`config.mk`:
```
export PLATFORM = ihp-sg13g2
export DESIGN_NAME = count32_timer_ctrl
export DESIGN_NICKNAME = d
export VERILOG_FILES = /design/src/rtl/count32_timer_ctrl_pkg.sv /design/src/rtl/count32_timer_ctrl_core.sv /design/src/rtl/count32_timer_ctrl.sv
export SDC_FILE = /design/constraint.sdc
export NUM_CORES = 1
export LEC_CHECK = 0
export BUFFER_PORTS_ARGS = -buffer_cell sg13g2_buf_4
export CELL_PAD_IN_SITES_DETAIL_PLACEMENT = 0
export CELL_PAD_IN_SITES_GLOBAL_PLACEMENT = 2
export CORE_MARGIN = 20
export CORE_UTILIZATION = 34
export DETAILED_ROUTE_END_ITERATION = 8
export GPL_TIMING_DRIVEN = 0
export PLACE_DENSITY = 0.73
export SLEW_MARGIN = 30
export SYNTH_ARGS = -nofsm -noshare
export SYNTH_HDL_FRONTEND = slang
export SYNTH_SLANG_ARGS = --single-unit
```
`constraint.sdc`:
```
create_clock -name clk -period 1.35 [get_ports clk]
set_input_delay 0.27 -clock clk [delete_from_list [all_inputs] [get_ports clk]]
set_output_delay 0.27 -clock clk [all_outputs]
set_load 0.02 [all_outputs]
```
`src/rtl/count32_timer_ctrl_pkg.sv`:
```
// Shared constants for the interval-timer controller: state encoding,
// reload modes and default datapath widths.
package count32_timer_ctrl_pkg;

  localparam int DEF_WIDTH = 32;
  localparam int DEF_PS_W  = 8;

  typedef logic [1:0] state_t;

  localparam state_t ST_IDLE  = 2'd0;
  localparam state_t ST_RUN   = 2'd1;
  localparam state_t ST_PAUSE = 2'd2;
  localparam state_t ST_DONE  = 2'd3;

  localparam logic MODE_ONESHOT  = 1'b0;
  localparam logic MODE_PERIODIC = 1'b1;

endpackage

```
`src/rtl/count32_timer_ctrl_core.sv`:
```
// Free-running counter datapath. clr wins over en; the count wraps
// modulo 2^WIDTH.
module count32_core #(
  parameter int WIDTH = 32
) (
  input  logic             clk,
  input  logic             rst,
  input  logic             en,
  input  logic             clr,
  output logic [WIDTH-1:0] count
);

  logic [WIDTH-1:0] count_q;
  logic [WIDTH-1:0] count_d;

  always_comb begin
    count_d = count_q;
    if (clr) begin
      count_d = '0;
    end else if (en) begin
      count_d = count_q + 1'b1;
    end
  end

  always_ff @(posedge clk or negedge rst) begin
    if (!rst) begin
      count_q <= '0;
    end else begin
      count_q <= count_d;
    end
  end

  assign count = count_q;

endmodule

```
`src/rtl/count32_timer_ctrl.sv`:
```
// Interval-timer controller: command FSM, prescaler, period compare and
// reload policy around count32_core, plus expiry pulse and sticky irq.
module count32_timer_ctrl
  import count32_timer_ctrl_pkg::*;
#(
  parameter int WIDTH = DEF_WIDTH,
  parameter int PS_W  = DEF_PS_W
) (
  input  logic             clk,
  input  logic             rst,
  input  logic             start,
  input  logic             pause,
  input  logic             stop,
  input  logic             cfg_we,
  input  logic [WIDTH-1:0] period_in,
  input  logic             mode_in,
  input  logic [PS_W-1:0]  prescale_in,
  input  logic             irq_clr,
  output logic [WIDTH-1:0] count,
  output logic             busy,
  output logic             expired,
  output logic             irq,
  output logic [1:0]       dbg_state
);

  state_t            state_q, state_d;
  logic [PS_W-1:0]   ps_q, ps_d;
  logic [WIDTH-1:0]  period_q, period_d;
  logic              mode_q, mode_d;
  logic [PS_W-1:0]   prescale_q, prescale_d;
  logic              expired_q, expired_d;
  logic              irq_q, irq_d;

  logic              core_en;
  logic              core_clr;
  logic              irq_set;
  logic              idle_like;
  logic              tick;
  logic              match;

  assign idle_like = (state_q == ST_IDLE) || (state_q == ST_DONE);
  assign tick      = (state_q == ST_RUN) && (ps_q == prescale_q);
  assign match     = (count == period_q);

  // Commands are mutually exclusive by priority; a pause cycle freezes the
  // datapath immediately, so no tick is taken in the cycle pause is accepted.
  always_comb begin
    state_d    = state_q;
    ps_d       = ps_q;
    period_d   = period_q;
    mode_d     = mode_q;
    prescale_d = prescale_q;
    expired_d  = 1'b0;
    irq_set    = 1'b0;
    core_en    = 1'b0;
    core_clr   = 1'b0;

    if (stop) begin
      state_d  = ST_IDLE;
      ps_d     = '0;
      core_clr = 1'b1;
    end else if (start && idle_like) begin
      state_d  = ST_RUN;
      ps_d     = '0;
      core_clr = 1'b1;
    end else if (start && (state_q == ST_PAUSE)) begin
      state_d = ST_RUN;
    end else if (pause && (state_q == ST_RUN)) begin
      state_d = ST_PAUSE;
    end else if (state_q == ST_RUN) begin
      ps_d = tick ? '0 : ps_q + 1'b1;
      if (tick) begin
        if (match) begin
          expired_d = 1'b1;
          irq_set   = 1'b1;
          if (mode_q == MODE_PERIODIC) begin
            core_clr = 1'b1;
          end else begin
            state_d = ST_DONE;
          end
        end else begin
          core_en = 1'b1;
        end
      end
    end

    if (cfg_we && idle_like) begin
      period_d   = period_in;
      mode_d     = mode_in;
      prescale_d = prescale_in;
    end

    irq_d = irq_set | (irq_q & ~irq_clr);
  end

  always_ff @(posedge clk or negedge rst) begin
    if (!rst) begin
      state_q    <= ST_IDLE;
      ps_q       <= '0;
      period_q   <= '1;
      mode_q     <= MODE_ONESHOT;
      prescale_q <= '0;
      expired_q  <= 1'b0;
      irq_q      <= 1'b0;
    end else begin
      state_q    <= state_d;
      ps_q       <= ps_d;
      period_q   <= period_d;
      mode_q     <= mode_d;
      prescale_q <= prescale_d;
      expired_q  <= expired_d;
      irq_q      <= irq_d;
    end
  end

  count32_core #(
    .WIDTH(WIDTH)
  ) u_core (
    .clk  (clk),
    .rst  (rst),
    .en   (core_en),
    .clr  (core_clr),
    .count(count)
  );

  assign busy      = (state_q == ST_RUN) || (state_q == ST_PAUSE);
  assign expired   = expired_q;
  assign irq       = irq_q;
  assign dbg_state = state_q;

endmodule

```
-- After elaboration in Yosys (flattened, before gate mapping)
Cells that the tools add are included.
- bits in registers: 85
- output and inout bits: 37
- add/subtract/negate cells: 2
- equal/unequal tests: 8
- multiplexer cells: 38
- bitwise operators: 3
- reductions and logical operators: 15
- operators with widths (kind ; count):
    $mux W32 ; 2
    $mux W8 ; 6
    $add A32 B1 Y32 const B ; 1
    $eq A32 B32 Y1 ; 1
    $mux W1 ; 22
    $mux W2 ; 8
    $reduce_bool A5 Y1 ; 3
    $add A8 B1 Y8 const B ; 1
    $eq A8 B8 Y1 ; 1
    $ne A3 B3 Y1 const B ; 2
    $logic_and A1 B1 Y1 ; 5
    $ne A5 B2 Y1 const B ; 1
    $eq A2 B2 Y1 const B ; 2
    $reduce_and A4 Y1 ; 1
    $reduce_and A3 Y1 ; 1
    $reduce_bool A3 Y1 ; 1
    $eq A2 B1 Y1 const B ; 1
    $logic_not A2 Y1 ; 1
    $logic_or A1 B1 Y1 ; 2
    $reduce_bool A2 Y1 ; 1
    $and A1 B1 Y1 ; 1
    $not A1 Y1 ; 1
    $or A1 B1 Y1 ; 1

-- Longest topological paths before layout
Gate-level depths: netlist (run 1).
- word-level depth: 10
- gate-level depth with buffers: 10
- mapped depth without buffers: 6

-- Hierarchy
From an unflattened synthesis (run 1), not the netlist that was laid out.
- cells, all modules: 459
- area, all modules: 8123.0 sq um
- modules (own cells, without submodules) (module ; instances ; cells an instance ; area an instance (sq um) ; seq. area each (sq um)):
    count32_timer_ctrl ; 1 ; 264 ; 4795.4 ; 2596.4
    count32_core ; 1 ; 195 ; 3327.6 ; 1567.6

-- Least setup slack after synthesis (run 1)
OpenSTA, ideal clock, no wires.
- path kind: reg-to-reg
- start point: reg u_core.count_q[1], in the netlist u_core.count[1]
- end point: reg u_core.count_q[27], in the netlist u_core.count[27]
- library setup time: 0.125 ns
- arrival time: 1.280 ns
- required time: 1.225 ns
- slack: -0.055 ns
- cell stages (with the launch flop): 11
- path buffers: 4
- clock period less this slack: 1.405 ns
- cells stage by stage: dfrbpq_1 buf_2 xor2_1 nand4_1 nor4_1 and2_1 buf_8 a21o_1 buf_8 buf_4 a21oi_1
- word-level cells in the longest chain between the ends: 9
- ends and longest elaborated chain (element ; RTL line ; source):
    start, declared ; count32_timer_ctrl_core.sv:13 ; logic [WIDTH-1:0] count_q;
    start signal, assigned ; count32_timer_ctrl_core.sv:29 ; count_q <= count_d;
    $eq A32 B32 Y1 ; count32_timer_ctrl.sv:43 ; assign match = (count == period_q);
    $mux W1 ; count32_timer_ctrl.sv:73 ; if (match) begin
    $mux W1 ; count32_timer_ctrl.sv:72 ; if (tick) begin
    $mux W1 ; count32_timer_ctrl.sv:70 ; end else if (state_q == ST_RUN) begin
    $mux W1 ; count32_timer_ctrl.sv:68 ; end else if (pause && (state_q == ST_RUN)) begin
    $mux W1 ; count32_timer_ctrl.sv:66 ; end else if (start && (state_q == ST_PAUSE)) begin
    $mux W1 ; count32_timer_ctrl.sv:62 ; end else if (start && idle_like) begin
    $mux W1 ; count32_timer_ctrl.sv:58 ; if (stop) begin
    $mux W32 / $reduce_bool A2 Y1 (equally long branches) ; - ;
Several ways; a longest one is shown, not always the timed one. The select of a mux whose other input is x is not followed.
A chain may end at the register's enable or synchronous reset.

-- Worst setup path after layout (run 1)
- start point: reg state_q[0], in the netlist dbg_state[0]
- end point: reg u_core.count_q[1], in the netlist u_core.count[1]
- word-level cells in the longest chain between the ends: 9
- ends and longest elaborated chain (element ; RTL line ; source):
    start, declared ; count32_timer_ctrl.sv:26 ; state_t state_q, state_d;
    start signal, assigned ; count32_timer_ctrl.sv:106 ; state_q <= state_d;
    $eq A2 B1 Y1 ; count32_timer_ctrl.sv:42, count32_timer_ctrl.sv:68, count32_timer_ctrl.sv:70 ;
    $logic_and A1 B1 Y1 ; count32_timer_ctrl.sv:42 ; assign tick = (state_q == ST_RUN) && (ps_q == prescale_q);
    $mux W1 ; count32_timer_ctrl.sv:72 ;
    $mux W1 ; count32_timer_ctrl.sv:70 ;
    $mux W1 ; count32_timer_ctrl.sv:68 ;
    $mux W1 ; count32_timer_ctrl.sv:66 ;
    $mux W1 ; count32_timer_ctrl.sv:62 ;
    $mux W1 ; count32_timer_ctrl.sv:58 ;
    $mux W32 / $reduce_bool A2 Y1 (equally long branches) ; - ;
Several ways; a longest one is shown, not always the timed one.

==> impl_metrics.json, run 1 <==
{
  "crit_family": "buffers and inverters",
  "p_comb_frac": 0.084,
  "crit_path_frequent_cell": "buf_1",
  "power-per-cell-area_nw_per_um2": 602,
  "vias_per_cell": 5.97,
  "grt_antenna_before_repair": 0,
  "numCtsBuffers": 17,
  "die_x_um": 196,
  "fin_crit_ns": 1.48,
  "synthSimpleGateAreaFrac": 0.213,
  "clkPwrFrac": 0.382,
  "intPower_w": 0.00580,
  "clk_pin_slew_ns": 0.03,
  "drc": 0,
  "synth_comb_area_leader": "simple AND/OR/NAND/NOR gates",
  "leakage_nw": 841,
  "cts_sinks": 85,
  "hold_class": "input pin to flip-flop",
  "final_common_cell": "buf_4",
  "worst_hold_slack_ns": 0.112,
  "netlist_area_um2": 8280,
  "cp.arrival_ns": 1.65,
  "yosys_warnings": 1,
  "max_freq_mhz": 676,
  "yosys.area_share.xor_xnor": 0.0841,
  "ctsHoldBuffers": 0,
  "ys_seq_area_frac": 0.503,
  "clkLatencyLatePin_ns": 0.31,
  "die_area_um2": 38400,
  "fp.coreArea_um2": 23500,
  "grt_usage": 0.0730,
  "path_max_fanout": 5,
  "synth_cell_types": 32,
  "chipHeight_um": 196,
  "startpoint_type": "flip-flop",
  "setup-violations-final": 35,
  "synth_compound_area_frac": 0.120,
  "row_count": 40,
  "grt-ovfl-total": 0,
  "grt_pass1_vias": 4193,
  "status": "finished, violations left",
  "routed-wl-metal4_um": 174,
  "rsz0062_at_grt": "true",
  "postSynthCellCount": 467,
  "path_cells": "nor2b_2 > nand4_1 > buf_1 > buf_1 > buf_1 > buf_1 > buf_1 > buf_1 > buf_1 > buf_1 > buf_1 > or2_1 > o21ai_1 > a21oi_1",
  "crit_buf_inv": 9,
  "area_growth_pct": 41.1,
  "routed_wl_um": 21100,
  "end_kind": "flip-flop",
  "fin_nets": 707,
  "routed-wl-metal3_um": 10100,
  "ir_drop_uv": 3820,
  "synth_ff_type": "dfrbpq_1",
  "clock_skew_ns": 0.0165,
  "top_layer_used": "Metal4",
  "vias": 4012,
  "drv_slew": 0,
  "place_hpwl_um": 15800,
  "initial_core_util": 0.352,
  "violations": "fanout limit, setup timing",
  "slew_headroom": 0.899,
  "muxShareOfSynthArea": 0.0175,
  "num_io_pins": 85,
  "seq_power_share": 0.533,
  "cts-root-buf": "buf_8",
  "fin_ws_ns": -0.128,
  "drt-metal2-wl_um": 10800,
  "ys_seq_elements": 85,
  "switching_share": 0.174,
  "slowest_stage": "dfrbpq_2",
  "synth.avg_cell_area_um2": 17.7,
  "postRouteAntennaNets": 0,
  "p_switching_w": 0.00122,
  "layout_common_cells": "buf_4 (92), buf_1 (78), a21oi_1 (58), dfrbpq_1 (46), nor2_1 (43)",
  "cts-htree-levels": 4,
  "ctsLongestPathBuffers": 2,
  "slowest_delay_ns": 0.21,
  "syn-num-nets": 515,
  "io_buffers": 84,
  "crit_required_ns": 1.52,
  "fin_setup_tns_ns": -3.54,
  "gp_congestion": 0.518,
  "drv_fanout": 1,
  "cts_tree": "done",
  "grt_pass1_wl_um": 31200,
  "antenna_cells": 0,
  "first_pass_iters": 4,
  "crit_type": "flip-flop to flip-flop",
  "final_core_util": 0.497,
  "period_share": 1.10,
  "hold_viol": 0,
  "worst_pin_slew_ns": 0.253,
  "wl_per_cell_um": 31.3,
  "drt_iter0_drc": 193,
  "cap_violations": 0,
  "drive_above_1_share": 0.311,
  "grt_max_degree": 17,
  "n_tap_cell": 0
}
-- flip-flops by register name (all words and copies together), names as in the netlist --
| register | cells |
|---|---|
| expired | 1 |
| dbg_state | 2 |
| irq | 1 |
| ps_q | 8 |
| prescale_q | 8 |
| u_core.count | 32 |
| period_q | 32 |
| mode_q | 1 |
-- routing by layer --
metal	vias to the layer above	track usage
Metal1	2123	-
Metal3	35	0.127
Metal5	-	0
Metal2	1854	0.170
Metal4	0	0
-- cell type report --
class / count / area (um^2)
sequential: 85 / 4230
clock inverter: 11 / 59.9
multi-input combinational: 337 / 3650
clock buffer: 21 / 778
buffer: 29 / 488
fill: 1341 / 11800
inverter: 9 / 49.0
timing repair buffer: 180 / 2420
-- power groups by stage --
| stage | clock (W) | combinational, W | sequential (W) |
|---|---|---|---|
| 2_1_floorplan | 0 | 0.000303 | 0.00374 |
| 5_1_grt | 0.00282 | 0.000652 | 0.00377 |
| 3_3_place_gp | 0 | 0.000495 | 0.00378 |
| 4_1_cts | 0.00271 | 0.000581 | 0.00375 |
| 6_report | 0.00269 | 0.000593 | 0.00375 |
| 3_5_place_dp | 0 | 0.000531 | 0.00377 |
-- cell families after synthesis --
family	count (synthesis)
and+or+nand+nor	177
muxes	8
buffers and inverters	45
AOI/OAI and AO/OA	104
xor gates and xnor gates	48
DFF	85
-- synthesized netlist by cell type (8+ instances only) --
library cell / count / area (um^2)
nand2_1: 9 / 65.3
or3_1: 29 / 368
dfrbpq_1: 85 / 4160
buf_8: 9 / 212
nand4_1: 35 / 381
a21oi_1: 61 / 553
inv_1: 9 / 49.0
buf_2: 12 / 109
nand3_1: 13 / 118
o21ai_1: 33 / 299
buf_1: 10 / 72.6
and2_1: 18 / 163
mux2_1: 8 / 145
and4_1: 8 / 116
nor2_1: 43 / 312
xnor2_1: 10 / 145
xor2_1: 38 / 552
-- per-stage QoR --
stage	instances	power, W	cell area (um^2)	setup WS [ns]
after floorplan	467	0.00405	8310	-0.0105
after global placement	551	0.00427	9530	-0.212
after detailed placement	588	0.00431	9800	-0.587
after CTS	652	0.00704	11400	-0.112
after global routing	672	0.00724	11700	-0.246
final	672	0.00703	11700	-0.128
-- worst paths after layout --
path / end / startpoint / slack (ns) / depth (start not counted)
max: u_core.count[1] / dbg_state[0] / -0.13 / 14
min: period_q[17] / period_in[17] / 0.11 / 2
max reg2reg: u_core.count[1] / dbg_state[0] / -0.13 / 14
min reg2reg: irq / irq / 0.30 / 2
max in group asynchronous: u_core.count[1] / rst / 0.40 / 4
min in group asynchronous: u_core.count[7] / rst / 0.32 / 2
-- timing repair --
action,CTS,global route
gates resized for setup,95,22
setup endpoints to repair,61,69
setup buffers,36,24
pin swaps,32,12
Power figures use the tool's default switching activity.
==> run 2, diff against run 1 <==
--- a/config.mk
+++ b/config.mk
@@ -16,4 +16,5 @@
 export SLEW_MARGIN = 30
 export SYNTH_ARGS = -nofsm -noshare
 export SYNTH_HDL_FRONTEND = slang
+export SYNTH_HIERARCHICAL = 1
 export SYNTH_SLANG_ARGS = --single-unit
==> impl_metrics.json, run 2 <==
{
  "synth_ff_type": "dfrbpq_1",
  "final_cells": 655,
  "rr_startpoint": "ps_q[6]",
  "path_max_fanout": 4,
  "num-fill-cells": 1383,
  "crit_path_frequent_cell": "buf_2",
  "intPower_w": 0.00590,
  "seq_power_share": 0.529,
  "clkLatencyLatePin_ns": 0.30,
  "grt.metal3_usage": 0.116,
  "chipHeight_um": 195,
  "synth_cell_types": 32,
  "postSynthCellCount": 459,
  "drv_fanout": 1,
  "drc": 0,
  "yosys_warnings": 4,
  "cts-root-buf": "buf_8",
  "p_total_w": 0.00721,
  "gr-max-usage-layer": "Metal2",
  "drive_above_1_share": 0.324,
  "clkPwrFrac": 0.374,
  "slowest_delay_ns": 0.24,
  "slew_headroom": 0.889,
  "syn-num-nets": 507,
  "hold_class": "input pin to flip-flop",
  "use_metal2": 0.187,
  "path_cells": "xor2_1 > nor4_2 > nand3_1 > buf_2 > nor2_2 > and2_2 > buf_8 > nand4_1 > buf_2 > or4_1 > nor3_2 > mux2_1",
  "grt_pass1_vias": 4130,
  "ys_top_cells_by_area": "dfrbpq_1 (51%), xor2_1 (7.9%), nor2_1 (5.6%)",
  "antenna_cells": 0,
  "gp_congestion": 0.542,
  "slowest_stage": "or4_1",
  "final_common_cell": "buf_4",
  "end_kind": "flip-flop",
  "n_tap_cell": 0,
  "ys_seq_area_frac": 0.513,
  "layout_common_cells": "buf_4 (91), buf_1 (69), nor2_1 (60), a21oi_1 (47), dfrbpq_1 (46)",
  "netlist_area_um2": 8120,
  "switching_share": 0.182,
  "crit_start": "ps_q[6]",
  "clk_pin_slew_ns": 0.03,
  "p_comb_frac": 0.097,
  "yosysTopAreaCellShare": 0.513,
  "cp.arrival_ns": 2.05,
  "worst_hold_slack_ns": 0.102,
  "worst_pin_slew_ns": 0.278,
  "num_io_pins": 85,
  "fin_crit_ns": 1.86,
  "postRouteAntennaNets": 0,
  "leakage_nw": 828,
  "ir_drop_uv": 12000,
  "cts_tree": "done",
  "dpl_worst_slack_ns": -0.864,
  "vias": 3858,
  "io_buffers": 84,
  "grt_pass1_wl_um": 30800,
  "p_switching_w": 0.00131,
  "grt_usage": 0.0737,
  "row_count": 40,
  "cap_violations": 0,
  "fp.coreArea_um2": 23300,
  "synth_top_cell_by_area": "dfrbpq_1",
  "yosys-top-cells-count": "dfrbpq_1 (85), nor2_1 (63), a21oi_1 (49), xor2_1 (44), nand2_1 (25)",
  "rsz0062_at_grt": "true",
  "max_freq_mhz": 537,
  "ys_seq_elements": 85,
  "area_growth_pct": 38.8,
  "first_pass_iters": 4,
  "synth.avg_cell_area_um2": 17.7,
  "grt_antenna_before_repair": 0,
  "power-per-cell-area_nw_per_um2": 639,
  "initial_core_util": 0.349,
  "cts_sinks": 85,
  "grt_max_degree": 17,
  "clock_skew_ns": 0.00380,
  "wl_per_cell_um": 31.2,
  "crit_required_ns": 1.54,
  "die_area_um2": 37900,
  "period_share": 1.38,
  "place_hpwl_um": 15300,
  "ctsLongestPathBuffers": 2,
  "drv_slew": 0,
  "hold_viol": 0,
  "dp.cells": 577,
  "die_x_um": 195,
  "grt-ovfl-total": 0,
  "vias_per_cell": 5.89,
  "setup-violations-final": 33,
  "status": "finished, violations left",
  "fin_nets": 690,
  "fin_ws_ns": -0.511,
  "hold_start": "stop",
  "drt_iter0_drc": 195,
  "numCtsBuffers": 17,
  "startpoint_type": "flip-flop",
  "synthMostInstantiatedCell": "dfrbpq_1",
  "cts-htree-levels": 4,
  "violations": "fanout limit, setup timing",
  "rrSetupSlack_ns": -0.51,
  "routed_wl_um": 20400,
  "crit_type": "flip-flop to flip-flop",
  "use_metal4": 0
}
## run 2: worst paths after layout
| kind | end | depth (start not counted) |
|---|---|---|
| setup / recovery | u_core/count[23] | 12 |
| max in group asynchronous | u_core/count[0] | 5 |
| hold / removal | dbg_state[1] | 2 |
| setup reg to reg | u_core/count[23] | 12 |
| min in group asynchronous | u_core/count[28] | 3 |
| hold reg to reg | irq | 2 |
## run 2: cells by family (layout without fill, tap and decap cells)
group | count (synthesis) | after routing | synth area share
simple gates | 197 | 197 | 0.232
flops | 85 | 85 | 0.513
mux | 24 | 24 | 0.0536
xor+xnor | 50 | 50 | 0.0893
buf+inv | 35 | 231 | 0.0348
compound gates | 68 | 68 | 0.0777
## run 2: area by class of cell
class | count | area, um^2 | share of cell area
Clock buffer | 21 | 778 | 0.0690
Clock inverter | 11 | 59.9 | 0.00531
Inverter | 11 | 59.9 | 0.00531
Multi-Input combinational cell | 339 | 3790 | 0.336
Timing Repair Buffer | 166 | 2070 | 0.184
Buffer | 22 | 285 | 0.0253
Sequential cell | 85 | 4230 | 0.375
## run 2: routing by layer
metal / vias to the layer above / routed length, um
Metal1: 2042 / -
Metal3: 48 / 8930
Metal4: 0 / 351
Metal2: 1768 / 11100
Metal5: - / 0
## run 2: power by group through the flow
stage	registers (W)	logic, W	clock network, W
floorplan	0.00381	0.000350	0
global placement	0.00384	0.000583	0
detailed placement	0.00384	0.000625	0
CTS	0.00381	0.000679	0.00274
global route	0.00383	0.000774	0.00284
finish	0.00381	0.000697	0.00270
## run 2: metrics by stage
stage | utilization | area, um^2 | TNS [ns]
3_3_place_gp | 0.407 | 9490 | -17.30
2_1_floorplan | - | 8270 | -5.41
6_report | 0.484 | 11300 | -12.89
5_1_grt | 0.484 | 11300 | -16.52
4_1_cts | 0.476 | 11100 | -13.36
3_5_place_dp | 0.418 | 9740 | -26.42
## run 2: timing repair
action,in CTS,in global routing
hold buffers,0,0
gates resized for setup,47,23
pin swaps,23,9
setup buffers,38,14
endpoints found under the setup margin,54,65
cloned,0,0
## run 2: critical path, delay by kind of cell (launching register included)
kind,cells,cell delay [ns]
mux,1,0.18
simple gates,7,0.93
flops,1,0.20
xor+xnor,1,0.12
buf+inv,3,0.32
==> run 3, diff against run 2 <==
--- a/config.mk
+++ b/config.mk
@@ -5,14 +5,14 @@
 export SDC_FILE = /design/constraint.sdc
 export NUM_CORES = 1
 export LEC_CHECK = 0
-export BUFFER_PORTS_ARGS = -buffer_cell sg13g2_buf_4
 export CELL_PAD_IN_SITES_DETAIL_PLACEMENT = 0
 export CELL_PAD_IN_SITES_GLOBAL_PLACEMENT = 2
 export CORE_MARGIN = 20
-export CORE_UTILIZATION = 34
+export CORE_UTILIZATION = 35
 export DETAILED_ROUTE_END_ITERATION = 8
+export DONT_BUFFER_PORTS = 1
 export GPL_TIMING_DRIVEN = 0
-export PLACE_DENSITY = 0.73
+export PLACE_DENSITY = 0.66
 export SLEW_MARGIN = 30
 export SYNTH_ARGS = -nofsm -noshare
 export SYNTH_HDL_FRONTEND = slang
==> constraint.sdc (replaced) <==
create_clock -name clk -period 1.8 [get_ports clk]
set_input_delay 0.36 -clock clk [delete_from_list [all_inputs] [get_ports clk]]
set_output_delay 0.36 -clock clk [all_outputs]
set_load 0.01 [all_outputs]
==> impl_metrics.json, run 3 (same netlist as run 2, synthesis figures left out) <==
{
  "status": "finished, violations left",
  "violations": "fanout limit, setup timing",
  "num_io_pins": 85,
  "io_buffers": 0,
  "cts-htree-levels": 4,
  "ctsHoldBuffers": 0,
  "drv_slew": 0,
  "slowest_stage": "dfrbpq_2",
  "crit_path_frequent_cell": "buf_1",
  "use_metal2": 0.172,
  "use_metal4": 0,
  "grt.metal3_usage": 0.119,
  "worst_pin_slew_ns": 0.274,
  "vias_per_cell": 6.37,
  "layout_common_cells": "dfrbpq_1 (60), nor2_1 (57), buf_1 (57), a21oi_1 (48), xor2_1 (44)",
  "path_cells": "xor2_1 > nor4_2 > buf_1 > buf_1 > buf_1 > buf_1 > and3_2 > nand4_1 > nand2b_1 > buf_2 > buf_4 > buf_2 > buf_8 > nor2_1",
  "crit_type": "flip-flop to flip-flop",
  "rr_startpoint": "ps_q[6]",
  "multi_input_area_um2": 3770,
  "max_freq_mhz": 539,
  "rsz0062_at_grt": "true",
  "drv_fanout": 1,
  "grt-ovfl-total": 0,
  "setup-violations-final": 19,
  "die_x_um": 192,
  "cap_violations": 0,
  "grt_max_degree": 86,
  "clkLatencyLatePin_ns": 0.30,
  "clock_skew_ns": 0.00363,
  "drt_iter0_drc": 183,
  "clk_pin_slew_ns": 0.03,
  "cts_sinks": 85,
  "gr-max-usage-layer": "Metal2",
  "leakage_nw": 847,
  "fin_crit_ns": 1.86,
  "cp.arrival_ns": 2.04,
  "crit_family": "buffers and inverters",
  "fp.coreArea_um2": 22400,
  "chipHeight_um": 192,
  "path_max_fanout": 8,
  "slowest_delay_ns": 0.19,
  "numCtsBuffers": 17,
  "fin_nets": 587,
  "period_share": 1.03,
  "startpoint_type": "flip-flop",
  "crit_start": "ps_q[6]",
  "vias": 3491,
  "power-per-cell-area_nw_per_um2": 538,
  "initial_core_util": 0.362,
  "die_area_um2": 37000,
  "ctsLongestPathBuffers": 2,
  "crit_buf_inv": 8,
  "gp_congestion": 0.521,
  "grt_usage": 0.0712,
  "hold_class": "input pin to flip-flop",
  "fin_ws_ns": -0.0562,
  "hold_viol": 0,
  "antenna_cells": 0,
  "postRouteAntennaNets": 0,
  "grt_antenna_before_repair": 0,
  "area_growth_pct": 20.0,
  "place_hpwl_um": 14200,
  "end_kind": "flip-flop",
  "dpl_worst_slack_ns": -0.576,
  "n_tap_cell": 0,
  "routed_wl_um": 19500,
  "cts_tree": "done",
  "crit_required_ns": 1.98,
  "grt_pass1_wl_um": 27800,
  "drive_above_1_share": 0.186,
  "row_count": 39,
  "ir_drop_uv": 8360,
  "first_pass_iters": 4,
  "hold_start": "stop",
  "num-fill-cells": 1354,
  "final_common_cell": "dfrbpq_1",
  "regArea_um2": 4210,
  "slew_headroom": 0.891,
  "final_core_util": 0.434,
  "grt_pass1_vias": 3592,
  "wl_per_cell_um": 35.6,
  "cts-root-buf": "buf_8",
  "drc": 0
}
## run 3: cell count changes in the layout (fill, tap and decap cells not counted), sizes merged
cell  change
buf     -107
## run 3: final cells by class
| type | count | area share |
|---|---|---|
| multi-input cells | 339 | 0.387 |
| repair buffers | 64 | 0.0665 |
| clock inverters | 11 | 0.00614 |
| plain buffers | 21 | 0.0255 |
| clock buffers | 17 | 0.0769 |
| flip-flops and latches | 85 | 0.432 |
| inverters | 11 | 0.00614 |
## run 3: final timing paths
path,depth (start not counted),endpoint,slack (ns)
max in group asynchronous,0,ps_q[5],1.55
min in group asynchronous,0,period_q[6],0.17
min reg2reg,2,period_q[0],0.31
max reg2reg,14,u_core/count[8],-0.06
max,14,u_core/count[8],-0.06
min,1,dbg_state[1],0.12
## run 3: metrics by stage
| stage | cells | TNS [ns] | cell area, um^2 | total power [W] | hold slack [ns] |
|---|---|---|---|---|---|
| after detailed placement | 478 | -13.02 | 8260 | 0.00324 | 0.305 |
| after CTS | 534 | -0.119 | 9500 | 0.00526 | 0.0939 |
| after global placement | 459 | -7.81 | 8120 | 0.00322 | 0.301 |
| after global routing | 548 | -4.39 | 9750 | 0.00541 | 0.0914 |
| after floorplan | 459 | 0 | 8120 | 0.00311 | 0.291 |
| final | 548 | -0.806 | 9750 | 0.00524 | 0.120 |
## run 3: what timing repair did
| action | in CTS | in global routing |
|---|---|---|
| setup buffers | 30 | 17 |
| resized for setup | 59 | 23 |
| pin swaps | 20 | 20 |
| setup endpoints to repair | 32 | 31 |
## run 3: report_power, final
group | switching, W | internal, W | total [W]
registers | 0.0000830 | 0.00277 | 0.00286
logic | 0.000213 | 0.000202 | 0.000415
clock network | 0.000624 | 0.00135 | 0.00197
total | 0.000920 | 0.00432 | 0.00524
## run 3: routing by layer
| layer | share of wire | up-vias | wire length, um |
|---|---|---|---|
| Metal5 | 0 | - | 0 |
| Metal4 | 0.011 | 0 | 217 |
| Metal3 | 0.47 | 45 | 9170 |
| Metal2 | 0.52 | 1624 | 10100 |
| Metal1 | - | 1822 | - |
